--- config.mk ---
export PLATFORM = ihp-sg13g2
export DESIGN_NAME = hazard_fwd_unit
export DESIGN_NICKNAME = d
export VERILOG_FILES = /design/src/rtl/hazard_fwd_unit.sv
export SDC_FILE = /design/constraint.sdc
export NUM_CORES = 1
export LEC_CHECK = 0
export BUFFER_PORTS_ARGS = -buffer_cell sg13g2_buf_2
export CAP_MARGIN = 20
export CORE_AREA = 20 20 83 86
export CTS_BUF_LIST = sg13g2_buf_16
export DETAILED_ROUTE_END_ITERATION = 12
export DIE_AREA = 0 0 103 106
export PLACE_DENSITY = 0.52
export SLEW_MARGIN = 40
export SYNTH_ARGS = -nofsm -noshare
export SYNTH_HDL_FRONTEND = slang
export SYNTH_SLANG_ARGS = --single-unit
--- constraint.sdc ---
create_clock -name clk -period 1.05 [get_ports clk]
set_clock_uncertainty 0.2 [all_clocks]
set_input_delay 0.21 -clock clk [delete_from_list [all_inputs] [get_ports clk]]
set_output_delay 0.21 -clock clk [all_outputs]
set_load 0.1 [all_outputs]
--- src/rtl/hazard_fwd_unit.sv ---
// rtl/hazard_fwd_unit.sv - load-use stall FSM and EX-stage operand forwarding
// Optional macro HAZ_STATS_EN adds saturating stall_cnt / fwd_cnt counters.
module hazard_fwd_unit #(
  parameter int LOAD_STALL = 1,
  parameter int CNT_W      = 32
) (
  input  logic             clk,
  input  logic             rst_n,
  input  logic [4:0]       id_rs_addr,
  input  logic [4:0]       id_rt_addr,
  input  logic             id_uses_rt,
  input  logic             ex_mem_r,
  input  logic [4:0]       ex_rs_addr,
  input  logic [4:0]       ex_rt_addr,
  input  logic             mem_reg_w,
  input  logic [4:0]       mem_dst_addr,
  input  logic             wb_reg_w,
  input  logic [4:0]       wb_dst_addr,
  input  logic             branch_flush,
  output logic             pc_w,
  output logic             if_id_w,
  output logic             id_ex_bubble,
  output logic [1:0]       fwd_a,
  output logic [1:0]       fwd_b
`ifdef HAZ_STATS_EN
  ,
  output logic [CNT_W-1:0] stall_cnt,
  output logic [CNT_W-1:0] fwd_cnt
`endif
);

  typedef enum logic {RUN = 1'b0, STALL = 1'b1} state_t;

  localparam logic       LONG_STALL = (LOAD_STALL > 1);
  localparam logic [3:0] STALL_INIT = 4'(LOAD_STALL - 1);

  if (LOAD_STALL < 1 || LOAD_STALL > 15 || CNT_W < 1) begin : g_param_check
    $error("hazard_fwd_unit: LOAD_STALL must be 1..15 and CNT_W >= 1");
  end

  state_t     state_q, state_d;
  logic [3:0] cnt_q, cnt_d;
  logic       hz;
  logic       stalled;
  logic [1:0] fwd_a_raw, fwd_b_raw;

  function automatic logic [1:0] fwd_sel(input logic [4:0] src,
                                         input logic       m_w,
                                         input logic [4:0] m_dst,
                                         input logic       w_w,
                                         input logic [4:0] w_dst);
    logic [1:0] sel;
    sel = 2'b00;
    if (m_w && (m_dst != 5'd0) && (m_dst == src))
      sel = 2'b10;
    else if (w_w && (w_dst != 5'd0) && (w_dst == src))
      sel = 2'b01;
    return sel;
  endfunction

  assign hz = ex_mem_r && (ex_rt_addr != 5'd0) &&
              ((ex_rt_addr == id_rs_addr) || (id_uses_rt && (ex_rt_addr == id_rt_addr)));
  assign stalled   = (state_q == STALL) || hz;
  assign fwd_a_raw = fwd_sel(ex_rs_addr, mem_reg_w, mem_dst_addr, wb_reg_w, wb_dst_addr);
  assign fwd_b_raw = fwd_sel(ex_rt_addr, mem_reg_w, mem_dst_addr, wb_reg_w, wb_dst_addr);

  always_ff @(posedge clk or negedge rst_n) begin
    if (!rst_n) begin
      state_q <= RUN;
      cnt_q   <= 4'd0;
    end else begin
      state_q <= state_d;
      cnt_q   <= cnt_d;
    end
  end

  // The hazard cycle itself is the first stall; STALL covers the remaining LOAD_STALL-1.
  always_comb begin
    state_d      = state_q;
    cnt_d        = cnt_q;
    pc_w         = ~stalled;
    if_id_w      = ~stalled;
    id_ex_bubble = stalled;
    fwd_a        = fwd_a_raw;
    fwd_b        = fwd_b_raw;

    if (branch_flush) begin
      state_d = RUN;
      cnt_d   = 4'd0;
    end else begin
      case (state_q)
        RUN: begin
          if (hz && LONG_STALL) begin
            state_d = STALL;
            cnt_d   = STALL_INIT;
          end
        end
        STALL: begin
          if (cnt_q == 4'd1) begin
            state_d = RUN;
            cnt_d   = 4'd0;
          end else begin
            cnt_d = cnt_q - 4'd1;
          end
        end
        default: begin
          state_d = RUN;
          cnt_d   = 4'd0;
        end
      endcase
    end

    if (branch_flush) begin
      pc_w         = 1'b1;
      if_id_w      = 1'b1;
      id_ex_bubble = 1'b1;
    end

    // Freeze the pipeline for as long as reset is held.
    if (!rst_n) begin
      pc_w         = 1'b0;
      if_id_w      = 1'b0;
      id_ex_bubble = 1'b1;
      fwd_a        = 2'b00;
      fwd_b        = 2'b00;
    end
  end

`ifdef HAZ_STATS_EN
  always_ff @(posedge clk or negedge rst_n) begin
    if (!rst_n) begin
      stall_cnt <= '0;
      fwd_cnt   <= '0;
    end else begin
      if (stalled && !branch_flush && (stall_cnt != '1))
        stall_cnt <= stall_cnt + CNT_W'(1);
      if (((fwd_a_raw != 2'b00) || (fwd_b_raw != 2'b00)) && (fwd_cnt != '1))
        fwd_cnt <= fwd_cnt + CNT_W'(1);
    end
  end
`endif

endmodule

==> impl_metrics.env, run 1 <==
export IMPL_muxShareOfSynthArea_pct=0
export IMPL_cp_data_required_time_ns=0.64
export IMPL_grt_antenna_before_repair=0
export IMPL_first_pass_iters=4
export IMPL_cts_root_buf="buf_16"
export IMPL_p_int_uw=850
export IMPL_end_kind="output pin"
export IMPL_power_density_nw_per_um2=435
export IMPL_yosysTopAreaCellShare_pct=31.7
export IMPL_syn_instance_count=78
export IMPL_relSlewSlack_pct=91.5
export IMPL_pin_count=44
export IMPL_antenna_cells=0
export IMPL_power_frac_seq_pct=24.5
export IMPL_synth_area_leader_cell="xor2_1"
export IMPL_routed_top_layer="Metal3"
export IMPL_grt_start_max_net_pins=9
export IMPL_cp_max_fo=3
export IMPL_grt_overflow=0
export IMPL_path_buf_inv=2
export IMPL_htreeDepth=1
export IMPL_clock_path_buffers=2
export IMPL_finalInstanceArea_um2=2430
export IMPL_std_cell_rows=16
export IMPL_die_area_um2=10900
export IMPL_min_delay_start="cnt_q[0]"
export IMPL_metal3_wirelength_um=1660
export IMPL_dpl_cell_area_um2=1930
export IMPL_drtAntennaViolNets=0
export IMPL_power_switching_uw=206
export IMPL_dp_hpwl_um=2980
export IMPL_worstPathArrival_ns=1.11
export IMPL_clk_pin_slew_worst_paths_ns=0.02
export IMPL_fmax_mhz=660
export IMPL_gp_congestion=0.608
export IMPL_fin_nets=188
export IMPL_drv_fanout=0
export IMPL_syn_to_final_growth_pct=121
export IMPL_metal4_length_um=0
export IMPL_metal2_length_um=1940
export IMPL_wl_per_cell_um=24.0
export IMPL_violations="negative setup slack"
export IMPL_r2r_start="cnt_q[0]"
export IMPL_hold_buffers=0
export IMPL_min_period_ns=1.52
export IMPL_critPathLaunch="mem_dst_addr[2]"
export IMPL_p_leak_nw=116
export IMPL_synth_nets=115
export IMPL_clock_latency_ns=0.12
export IMPL_wl_um=3600
export IMPL_startpoint_type="primary input"
export IMPL_io_buffers=43
export IMPL_drt_iter0_drc=33
export IMPL_stdcell_count=150
export IMPL_place_ws_ns=-0.538
export IMPL_avgSynthCellArea_um2=14.1
export IMPL_grt_pass1_vias=814
export IMPL_die_w_um=103
export IMPL_synthSimpleGateAreaFrac_pct=26.3
export IMPL_status="complete, but fails checks"
export IMPL_switching_share_pct=19.5
export IMPL_grtUsageTotal_pct=4.87
export IMPL_synth_seq_cells=5
export IMPL_rsz0062_at_grt="yes"
export IMPL_hold_viol=0
export IMPL_yosysSeqAreaShare_pct=22.3
export IMPL_die_height_um=106
export IMPL_synth_xor_area_share_pct=43.6
export IMPL_via_per_inst=4.91
export IMPL_numCtsBuffers=3
export IMPL_tap_cells=0
export IMPL_crit_family="simple AND/OR/NAND/NOR gates"
export IMPL_cp_cell_sequence="buf_16 > or4_1 > o21ai_1 > nor4_2 > nor4_2 > buf_16"
export IMPL_synth_area_leaders="xor2_1 (32%), dfrbpq_1 (22%), xnor2_1 (12%)"
export IMPL_layout_drive_gt1_share_pct=38.0
export IMPL_core_area_um2=3770
export IMPL_period_share_pct=144
export IMPL_synth_comb_area_leader="XOR/XNOR gates"
export IMPL_p_comb_share_pct=27.2
export IMPL_slowest_delay_ns=0.23
export IMPL_synth_area_um2=1100
export IMPL_synth_distinct_cells=17
export IMPL_fin_util_pct=64.4
export IMPL_setup_slack_ns=-0.465
export IMPL_start_util_pct=29.1
export IMPL_critPathSlowestCell="nor4_2"
export IMPL_grt_pass1_wl_um=5710
export IMPL_place_inst=143
export IMPL_hold_class="register to register"
export IMPL_ir_worst_vdd_mv=2.74
export IMPL_synth_warnings=1
export IMPL_synth_compound_area_share_pct=5.12
export IMPL_drv_cap=0
export IMPL_slew_viol_final=0
export IMPL_cts_sinks=5
export IMPL_crit_type="primary input to output pin"
export IMPL_setup_violations=7
export IMPL_drc=0
export IMPL_tritoncts="done"
export IMPL_clkPwrFrac_pct=48.3
export IMPL_tightest_slew_ns=0.212
export IMPL_vias=736
-- cell families (layout without fill, tap and decap cells) --
family          Yosys count  in the layout
xor+xnor                 33             33
simple gates             29             29
compound gates            6              6
buf+inv                   5             77
flops                     5              5
-- placed cells by master, fill, tap and decap left out --
master / netlist / routed
buf_16: 0 / 16
buf_8: 0 / 5
or4_1: 4 / 4
a21oi_2: 0 / 1
inv_1: 4 / 5
nor4_2: 0 / 5
buf_4: 0 / 1
xor2_1: 24 / 24
a21oi_1: 2 / 1
buf_1: 1 / 24
and2_2: 0 / 2
dfrbpq_1: 5 / 5
buf_2: 0 / 26
nand3_1: 3 / 3
or3_2: 0 / 1
nor2_1: 5 / 5
xnor2_1: 9 / 9
a22oi_1: 1 / 1
nand2_1: 2 / 2
nor3_1: 3 / 3
nor4_1: 7 / 2
o21ai_1: 3 / 3
and2_1: 3 / 1
nand2b_1: 1 / 1
-- synthesized netlist by cell type --
cell       n
xor2_1    24
nor4_1     7
and2_1     3
buf_1      1
nand2b_1   1
nor2_1     5
xnor2_1    9
a22oi_1    1
nand2_1    2
or4_1      4
inv_1      4
nand3_1    3
nor3_1     3
dfrbpq_1   5
o21ai_1    3
or3_1      1
a21oi_1    2
-- layer usage --
metal | global-route usage (%) | up-vias
Metal1 | - | 417
Metal2 | 12.3 | 319
Metal3 | 7.87 | 0
Metal4 | 0 | 0
Metal5 | 0 | -
-- cell type report --
cell class	instances	area (um2)
clock inverter	1	5.44
multi-input combinational	68	889
timing repair buffer	69	1130
fill	179	1340
sequential	5	245
inverter	4	21.8
clock buffer	3	136
-- metrics by stage --
step	TNS, ns	hold WS [ns]	power (mW)
floorplan	-3.06	0.0627	0.361
global placement	-3.12	0.0865	0.486
detailed placement	-3.28	0.0896	0.490
CTS	-2.95	0.0946	1.04
global route	-3.43	0.114	1.09
finish	-2.91	0.0930	1.06
-- final timing paths --
path | endpoint | slack, ns | cells past startpoint
max | fwd_a[0] | -0.47 | 6
min | cnt_q[0] | 0.09 | 2
max reg2reg | cnt_q[3] | 0.10 | 5
min reg2reg | cnt_q[0] | 0.09 | 2
max in group asynchronous | cnt_q[3] | 0.43 | 2
min in group asynchronous | cnt_q[0] | 0.20 | 2
-- flip-flops by register name, summed over array words and instances, names as in the netlist --
register,count
cnt_q,4
state_q,1
-- worst reg2reg max path, stage delays in order, from the launching register on --
cell	delay (ns)
dfrbpq_1	0.17
inv_1	0.06
nand2_1	0.12
nor3_1	0.13
xnor2_1	0.12
nor2_1	0.04
-- power groups by stage --
stage                     sequential, mW  combinational (mW)  clock [mW]
after detailed placement           0.260               0.230           0
after CTS                          0.258               0.267       0.515
after floorplan                    0.260               0.101           0
final                              0.258               0.288       0.510
after global routing               0.258               0.306       0.523
after global placement             0.260               0.226           0
-- repair_timing --
item | in CTS | in global routing
setup buffers | 2 | 1
pin swaps | 11 | 8
setup endpoints to repair | 7 | 7
gates resized for setup | 16 | 9
Power figures use the tool's default switching activity.
==> run 2, diff against run 1 <==
--- a/config.mk
+++ b/config.mk
@@ -7,11 +7,11 @@
 export LEC_CHECK = 0
 export BUFFER_PORTS_ARGS = -buffer_cell sg13g2_buf_2
 export CAP_MARGIN = 20
-export CORE_AREA = 20 20 83 86
+export CORE_AREA = 17 17 80 83
 export CTS_BUF_LIST = sg13g2_buf_16
 export DETAILED_ROUTE_END_ITERATION = 12
-export DIE_AREA = 0 0 103 106
-export PLACE_DENSITY = 0.52
+export DIE_AREA = 0 0 97 100
+export PLACE_DENSITY = 0.5
 export SLEW_MARGIN = 40
 export SYNTH_ARGS = -nofsm -noshare
 export SYNTH_HDL_FRONTEND = slang
==> constraint.sdc (replaced) <==
create_clock -name clk -period 1.87 [get_ports clk]
set_clock_uncertainty 0.2 [all_clocks]
set_input_delay 0.374 -clock clk [delete_from_list [all_inputs] [get_ports clk]]
set_output_delay 0.374 -clock clk [all_outputs]
set_load 0.1 [all_outputs]
==> run 2 against run 1 <==
  * The run still ends with negative setup slack unresolved
  * Via count fell by 8.2%
  * Clock power is 44% lower
  * Sequential cell count unchanged
  * Sequential share of layout area is 1.8 points higher
  * Register-to-register slack better by 0.84 ns
  * Final area down 15%
  * Critical path depth is 1 higher
  * Combinational power fell by 53%
  * Die area shrank 11%
  * Core utilization down 9.7 points
  * Total power down 47%
  * Hold slack got worse by 0.00075 ns
==> impl_metrics.env, run 2 (synthesized netlist as in run 1, its figures left out) <==
export IMPL_p_leak_nw=127
export IMPL_die_w_um=97
export IMPL_hold_worst_slack_ns=0.0922
export IMPL_pin_count=44
export IMPL_antenna_cells=0
export IMPL_tritoncts="done"
export IMPL_tap_cells=0
export IMPL_numCtsBuffers=3
export IMPL_grt_antenna_before_repair=0
export IMPL_worstPathArrival_ns=1.30
export IMPL_fmax_mhz=533
export IMPL_metal2_length_um=1850
export IMPL_drtAntennaViolNets=0
export IMPL_cp_max_fo=3
export IMPL_cts_root_buf="buf_16"
export IMPL_ir_worst_vdd_mv=0.613
export IMPL_fin_nets=169
export IMPL_die_height_um=100
export IMPL_layout_common_cells="buf_2 (30), xor2_1 (24), buf_16 (10), xnor2_1 (9), buf_1 (7)"
export IMPL_violations="negative setup slack"
export IMPL_wl_per_cell_um=24.6
export IMPL_io_buffers=43
export IMPL_grt_pass1_vias=774
export IMPL_metal3_wirelength_um=1370
export IMPL_syn_to_final_growth_pct=88.1
export IMPL_period_share_pct=100
export IMPL_die_area_um2=9700
export IMPL_tightest_slew_ns=0.230
export IMPL_layout_drive_gt1_share_pct=41.2
export IMPL_cts_sinks=5
export IMPL_metal4_length_um=8
export IMPL_top_register="cnt_q"
export IMPL_startpoint_type="primary input"
export IMPL_hold_buffers=0
export IMPL_register_area_um2=245
export IMPL_clock_latency_ns=0.12
export IMPL_slew_viol_final=0
export IMPL_grtUsageTotal_pct=4.84
export IMPL_min_period_ns=1.88
export IMPL_htreeDepth=1
export IMPL_grt_overflow=0
export IMPL_hold_viol=0
export IMPL_drt_iter0_drc=14
export IMPL_end_kind="output pin"
export IMPL_gp_congestion=0.553
export IMPL_core_area_um2=3770
export IMPL_drv_fanout=0
export IMPL_clk_pin_slew_worst_paths_ns=0.02
export IMPL_relSlewSlack_pct=90.8
export IMPL_hold_class="register to register"
export IMPL_grt_start_max_net_pins=8
export IMPL_via_per_inst=5.16
export IMPL_top_regs="cnt_q x4, state_q x1"
export IMPL_largest_reg_flops=4
export IMPL_min_path_cells=2
export IMPL_rsz0062_at_grt="yes"
export IMPL_setup_violations=2
export IMPL_multi_input_area_um2=893
export IMPL_r2r_cells=5
export IMPL_drv_cap=0
export IMPL_status="complete, but fails checks"
export IMPL_cp_data_required_time_ns=1.30
export IMPL_std_cell_rows=16
export IMPL_wl_um=3230
export IMPL_clock_path_buffers=2
export IMPL_setup_slack_ns=-0.00607
export IMPL_power_density_nw_per_um2=273
export IMPL_start_util_pct=29.1
export IMPL_fill_cells=214
export IMPL_grt_pass1_wl_um=5020
export IMPL_setup_tns_ns=-0.0112
export IMPL_crit_type="primary input to output pin"
export IMPL_vias=676
export IMPL_dp_hpwl_um=2750
export IMPL_drc=0
export IMPL_final_common_cell="buf_2"
export IMPL_first_pass_iters=4
## run 2: metrics by stage
stage | setup WS [ns] | std cells | util (%) | power (mW) | area, um2
finish | -0.00607 | 131 | 54.7 | 0.564 | 2060
global placement | 0.00479 | 124 | 46.9 | 0.265 | 1770
detailed placement | -0.0163 | 124 | 46.9 | 0.267 | 1770
floorplan | -0.122 | 78 | - | 0.203 | 1140
CTS | 0.000540 | 128 | 50.9 | 0.555 | 1920
global route | -0.0756 | 131 | 54.7 | 0.583 | 2060
## run 2: timing repair
action / 4_1_cts / 5_1_grt
gates resized for setup: 1 / 12
setup buffers: 0 / 3
endpoints found under the setup margin: 2 / 6
pin swaps: 2 / 12
## run 2: layout make-up
cell class                 instances  area share [%]
clock buffer                       3            6.59
timing repair buffer              50            37.0
clock inverter                     1           0.264
sequential                         5            11.9
multi-input combinational         68            43.2
inverter                           4            1.05
## run 2: path summary, 6_finish.rpt
check / startpoint / to / slack (ns)
max in group asynchronous: rst_n / cnt_q[0] / 1.00
max: mem_dst_addr[2] / fwd_a[0] / -0.006
min: cnt_q[0] / cnt_q[0] / 0.09
min in group asynchronous: rst_n / cnt_q[2] / 0.45
min reg2reg: cnt_q[0] / cnt_q[0] / 0.09
max reg2reg: cnt_q[0] / cnt_q[3] / 0.94
## run 2: power by group
group	switching, mW	internal (mW)
sequential	0.00000000000000306	0.145
clock	0.0498	0.234
combinational	0.0616	0.0728
## run 2: routing by layer
layer,up-vias,track usage [%],part of all wire (%)
Metal1,379,-,-
Metal2,295,12.7,57
Metal3,2,7.44,43
Metal4,0,0,0.25
Metal5,-,0,0
## run 2: critical path, stage by stage
cell and delay (ns):
buf_16 0.06, or4_1 0.20, o21ai_1 0.12, buf_1 0.12, nor4_2 0.06, nor4_2 0.22
buf_16 0.15
==> run 3, diff against run 2 <==
--- a/config.mk
+++ b/config.mk
@@ -7,11 +7,12 @@
 export LEC_CHECK = 0
 export BUFFER_PORTS_ARGS = -buffer_cell sg13g2_buf_2
 export CAP_MARGIN = 20
+export CELL_PAD_IN_SITES_DETAIL_PLACEMENT = 1
+export CELL_PAD_IN_SITES_GLOBAL_PLACEMENT = 1
 export CORE_AREA = 17 17 80 83
-export CTS_BUF_LIST = sg13g2_buf_16
 export DETAILED_ROUTE_END_ITERATION = 12
 export DIE_AREA = 0 0 97 100
-export PLACE_DENSITY = 0.5
+export PLACE_DENSITY = 0.68
 export SLEW_MARGIN = 40
 export SYNTH_ARGS = -nofsm -noshare
 export SYNTH_HDL_FRONTEND = slang
==> run 3 against run 2 <==
  * The flow now finishes without violations
  * Final area fell by 1.9%
  * Final cell count fell by 0.76%
  * Core utilization fell by 1.1 points
  * Hold slack improved by 0.0085 ns
  * Clock power fell by 79%
  * Count of clock-buffer cells in the layout did not move
  * Critical endpoint unchanged
==> impl_metrics.env, run 3 (synthesized netlist as in run 1, its figures left out) <==
export IMPL_start_util_pct=29.1
export IMPL_hold_worst_slack_ns=0.101
export IMPL_std_cell_rows=16
export IMPL_p_leak_nw=117
export IMPL_clock_path_buffers=2
export IMPL_drv_cap=0
export IMPL_crit_type="primary input to output pin"
export IMPL_first_pass_iters=2
export IMPL_die_w_um=97
export IMPL_die_height_um=100
export IMPL_numCtsBuffers=3
export IMPL_io_buffers=43
export IMPL_cp_max_fo=3
export IMPL_slew_viol_final=0
export IMPL_power_frac_seq_pct=40.9
export IMPL_tightest_slew_ns=0.248
export IMPL_layout_drive_gt1_share_pct=39.2
export IMPL_cp_data_required_time_ns=1.30
export IMPL_top_register="cnt_q"
export IMPL_startpoint_type="primary input"
export IMPL_drv_fanout=0
export IMPL_ir_worst_vdd_mv=0.856
export IMPL_grt_overflow=0
export IMPL_tritoncts="done"
export IMPL_clk_pin_slew_worst_paths_ns=0.04
export IMPL_wl_um=3890
export IMPL_hold_buffers=0
export IMPL_fmax_mhz=544
export IMPL_drtAntennaViolNets=0
export IMPL_drc=0
export IMPL_dpl_cell_area_um2=1750
export IMPL_cts_sinks=5
export IMPL_setup_violations=0
export IMPL_power_switching_uw=91.9
export IMPL_tap_cells=0
export IMPL_p_int_uw=260
export IMPL_wl_per_cell_um=29.9
export IMPL_rsz0062_at_grt="yes"
export IMPL_finalInstanceArea_um2=2020
export IMPL_final_common_cell="buf_2"
export IMPL_vias=744
export IMPL_grtUsageTotal_pct=5.15
export IMPL_gp_congestion=0.580
export IMPL_end_kind="output pin"
export IMPL_fin_nets=168
export IMPL_antenna_cells=0
export IMPL_hold_viol=0
export IMPL_clock_latency_ns=0.14
export IMPL_min_period_ns=1.84
export IMPL_pin_count=44
export IMPL_grt_antenna_before_repair=0
export IMPL_period_share_pct=98.3
export IMPL_die_area_um2=9700
export IMPL_relSlewSlack_pct=90.1
export IMPL_switching_share_pct=26.1
export IMPL_dp_hpwl_um=2970
export IMPL_p_comb_share_pct=41.8
export IMPL_via_per_inst=5.72
export IMPL_clkPwrFrac_pct=17.3
export IMPL_worstPathArrival_ns=1.26
export IMPL_grt_pass1_wl_um=5260
export IMPL_largest_reg_flops=4
export IMPL_grt_start_max_net_pins=9
export IMPL_layout_common_cells="buf_2 (30), xor2_1 (24), xnor2_1 (9), buf_16 (9)"
export IMPL_top_regs="cnt_q x4, state_q x1"
export IMPL_cts_root_buf="buf_2"
export IMPL_hold_class="register to register"
export IMPL_core_area_um2=3770
export IMPL_power_density_nw_per_um2=174
export IMPL_syn_to_final_growth_pct=84.5
export IMPL_status="completed"
export IMPL_drt_iter0_drc=39
export IMPL_grt_pass1_vias=800
export IMPL_htreeDepth=1
## run 3: changes by cell type in the layout (fill, tap and decap cells not counted), sizes merged
cell and change:
buf -1
## run 3: critical path: stages
cell and delay, ns:
buf_16 0.06, or4_1 0.20, o21ai_1 0.17, nor4_1 0.13, nor4_2 0.18, buf_16 0.15
## run 3: metrics by stage
step | TNS (ns) | setup slack [ns] | util [%] | power [mW] | instances
finish | 0 | 0.0314 | 53.7 | 0.352 | 130
floorplan | -0.286 | -0.122 | - | 0.203 | 78
CTS | 0 | 0.00561 | 47.7 | 0.329 | 128
global route | -0.126 | -0.0417 | 53.7 | 0.367 | 130
detailed placement | -0.0801 | -0.0301 | 46.3 | 0.267 | 124
global placement | 0 | 0.00179 | 46.3 | 0.265 | 124
## run 3: path summary, 6_finish.rpt
path | startpoint | endpoint | slack, ns | cells past startpoint
min in group asynchronous | rst_n | state_q | 0.42 | 2
max in group asynchronous | rst_n | cnt_q[2] | 1.03 | 2
min reg2reg | cnt_q[0] | cnt_q[0] | 0.10 | 2
min | cnt_q[0] | cnt_q[0] | 0.10 | 2
max reg2reg | cnt_q[0] | cnt_q[3] | 0.91 | 5
max | mem_dst_addr[2] | fwd_a[0] | 0.03 | 6
## run 3: final cells by class
| class | instances | area, um2 |
|---|---|---|
| repair buffers | 49 | 853 |
| clock buffers | 3 | 27.2 |
| multi-input cells | 68 | 873 |
| fillers | 263 | 1750 |
| clock inverters | 1 | 5.44 |
| inverters | 4 | 21.8 |
| flip-flops and latches | 5 | 245 |
## run 3: metal layers
layer   routed length (um)  track usage, %  part of all wire (%)  up-vias
Metal5                   0               0                     0        -
Metal4                  55               0                   1.4        0
Metal3                1760            8.58                    45       10
Metal2                2070            12.6                    53      357
Metal1                   -               -                     -      377
## run 3: what timing repair did
item / in CTS / in global routing
pin swaps: 1 / 9
setup buffers: 0 / 2
resized for setup: 2 / 15
endpoints found under the setup margin: 4 / 6
## run 3: power by group through the flow
| stage | Sequential [mW] | Combinational, mW | Clock (mW) |
|---|---|---|---|
| finish | 0.144 | 0.147 | 0.0608 |
| global route | 0.144 | 0.156 | 0.0679 |
| CTS | 0.144 | 0.123 | 0.0616 |
| detailed placement | 0.146 | 0.121 | 0 |
| global placement | 0.146 | 0.119 | 0 |
| floorplan | 0.146 | 0.0565 | 0 |
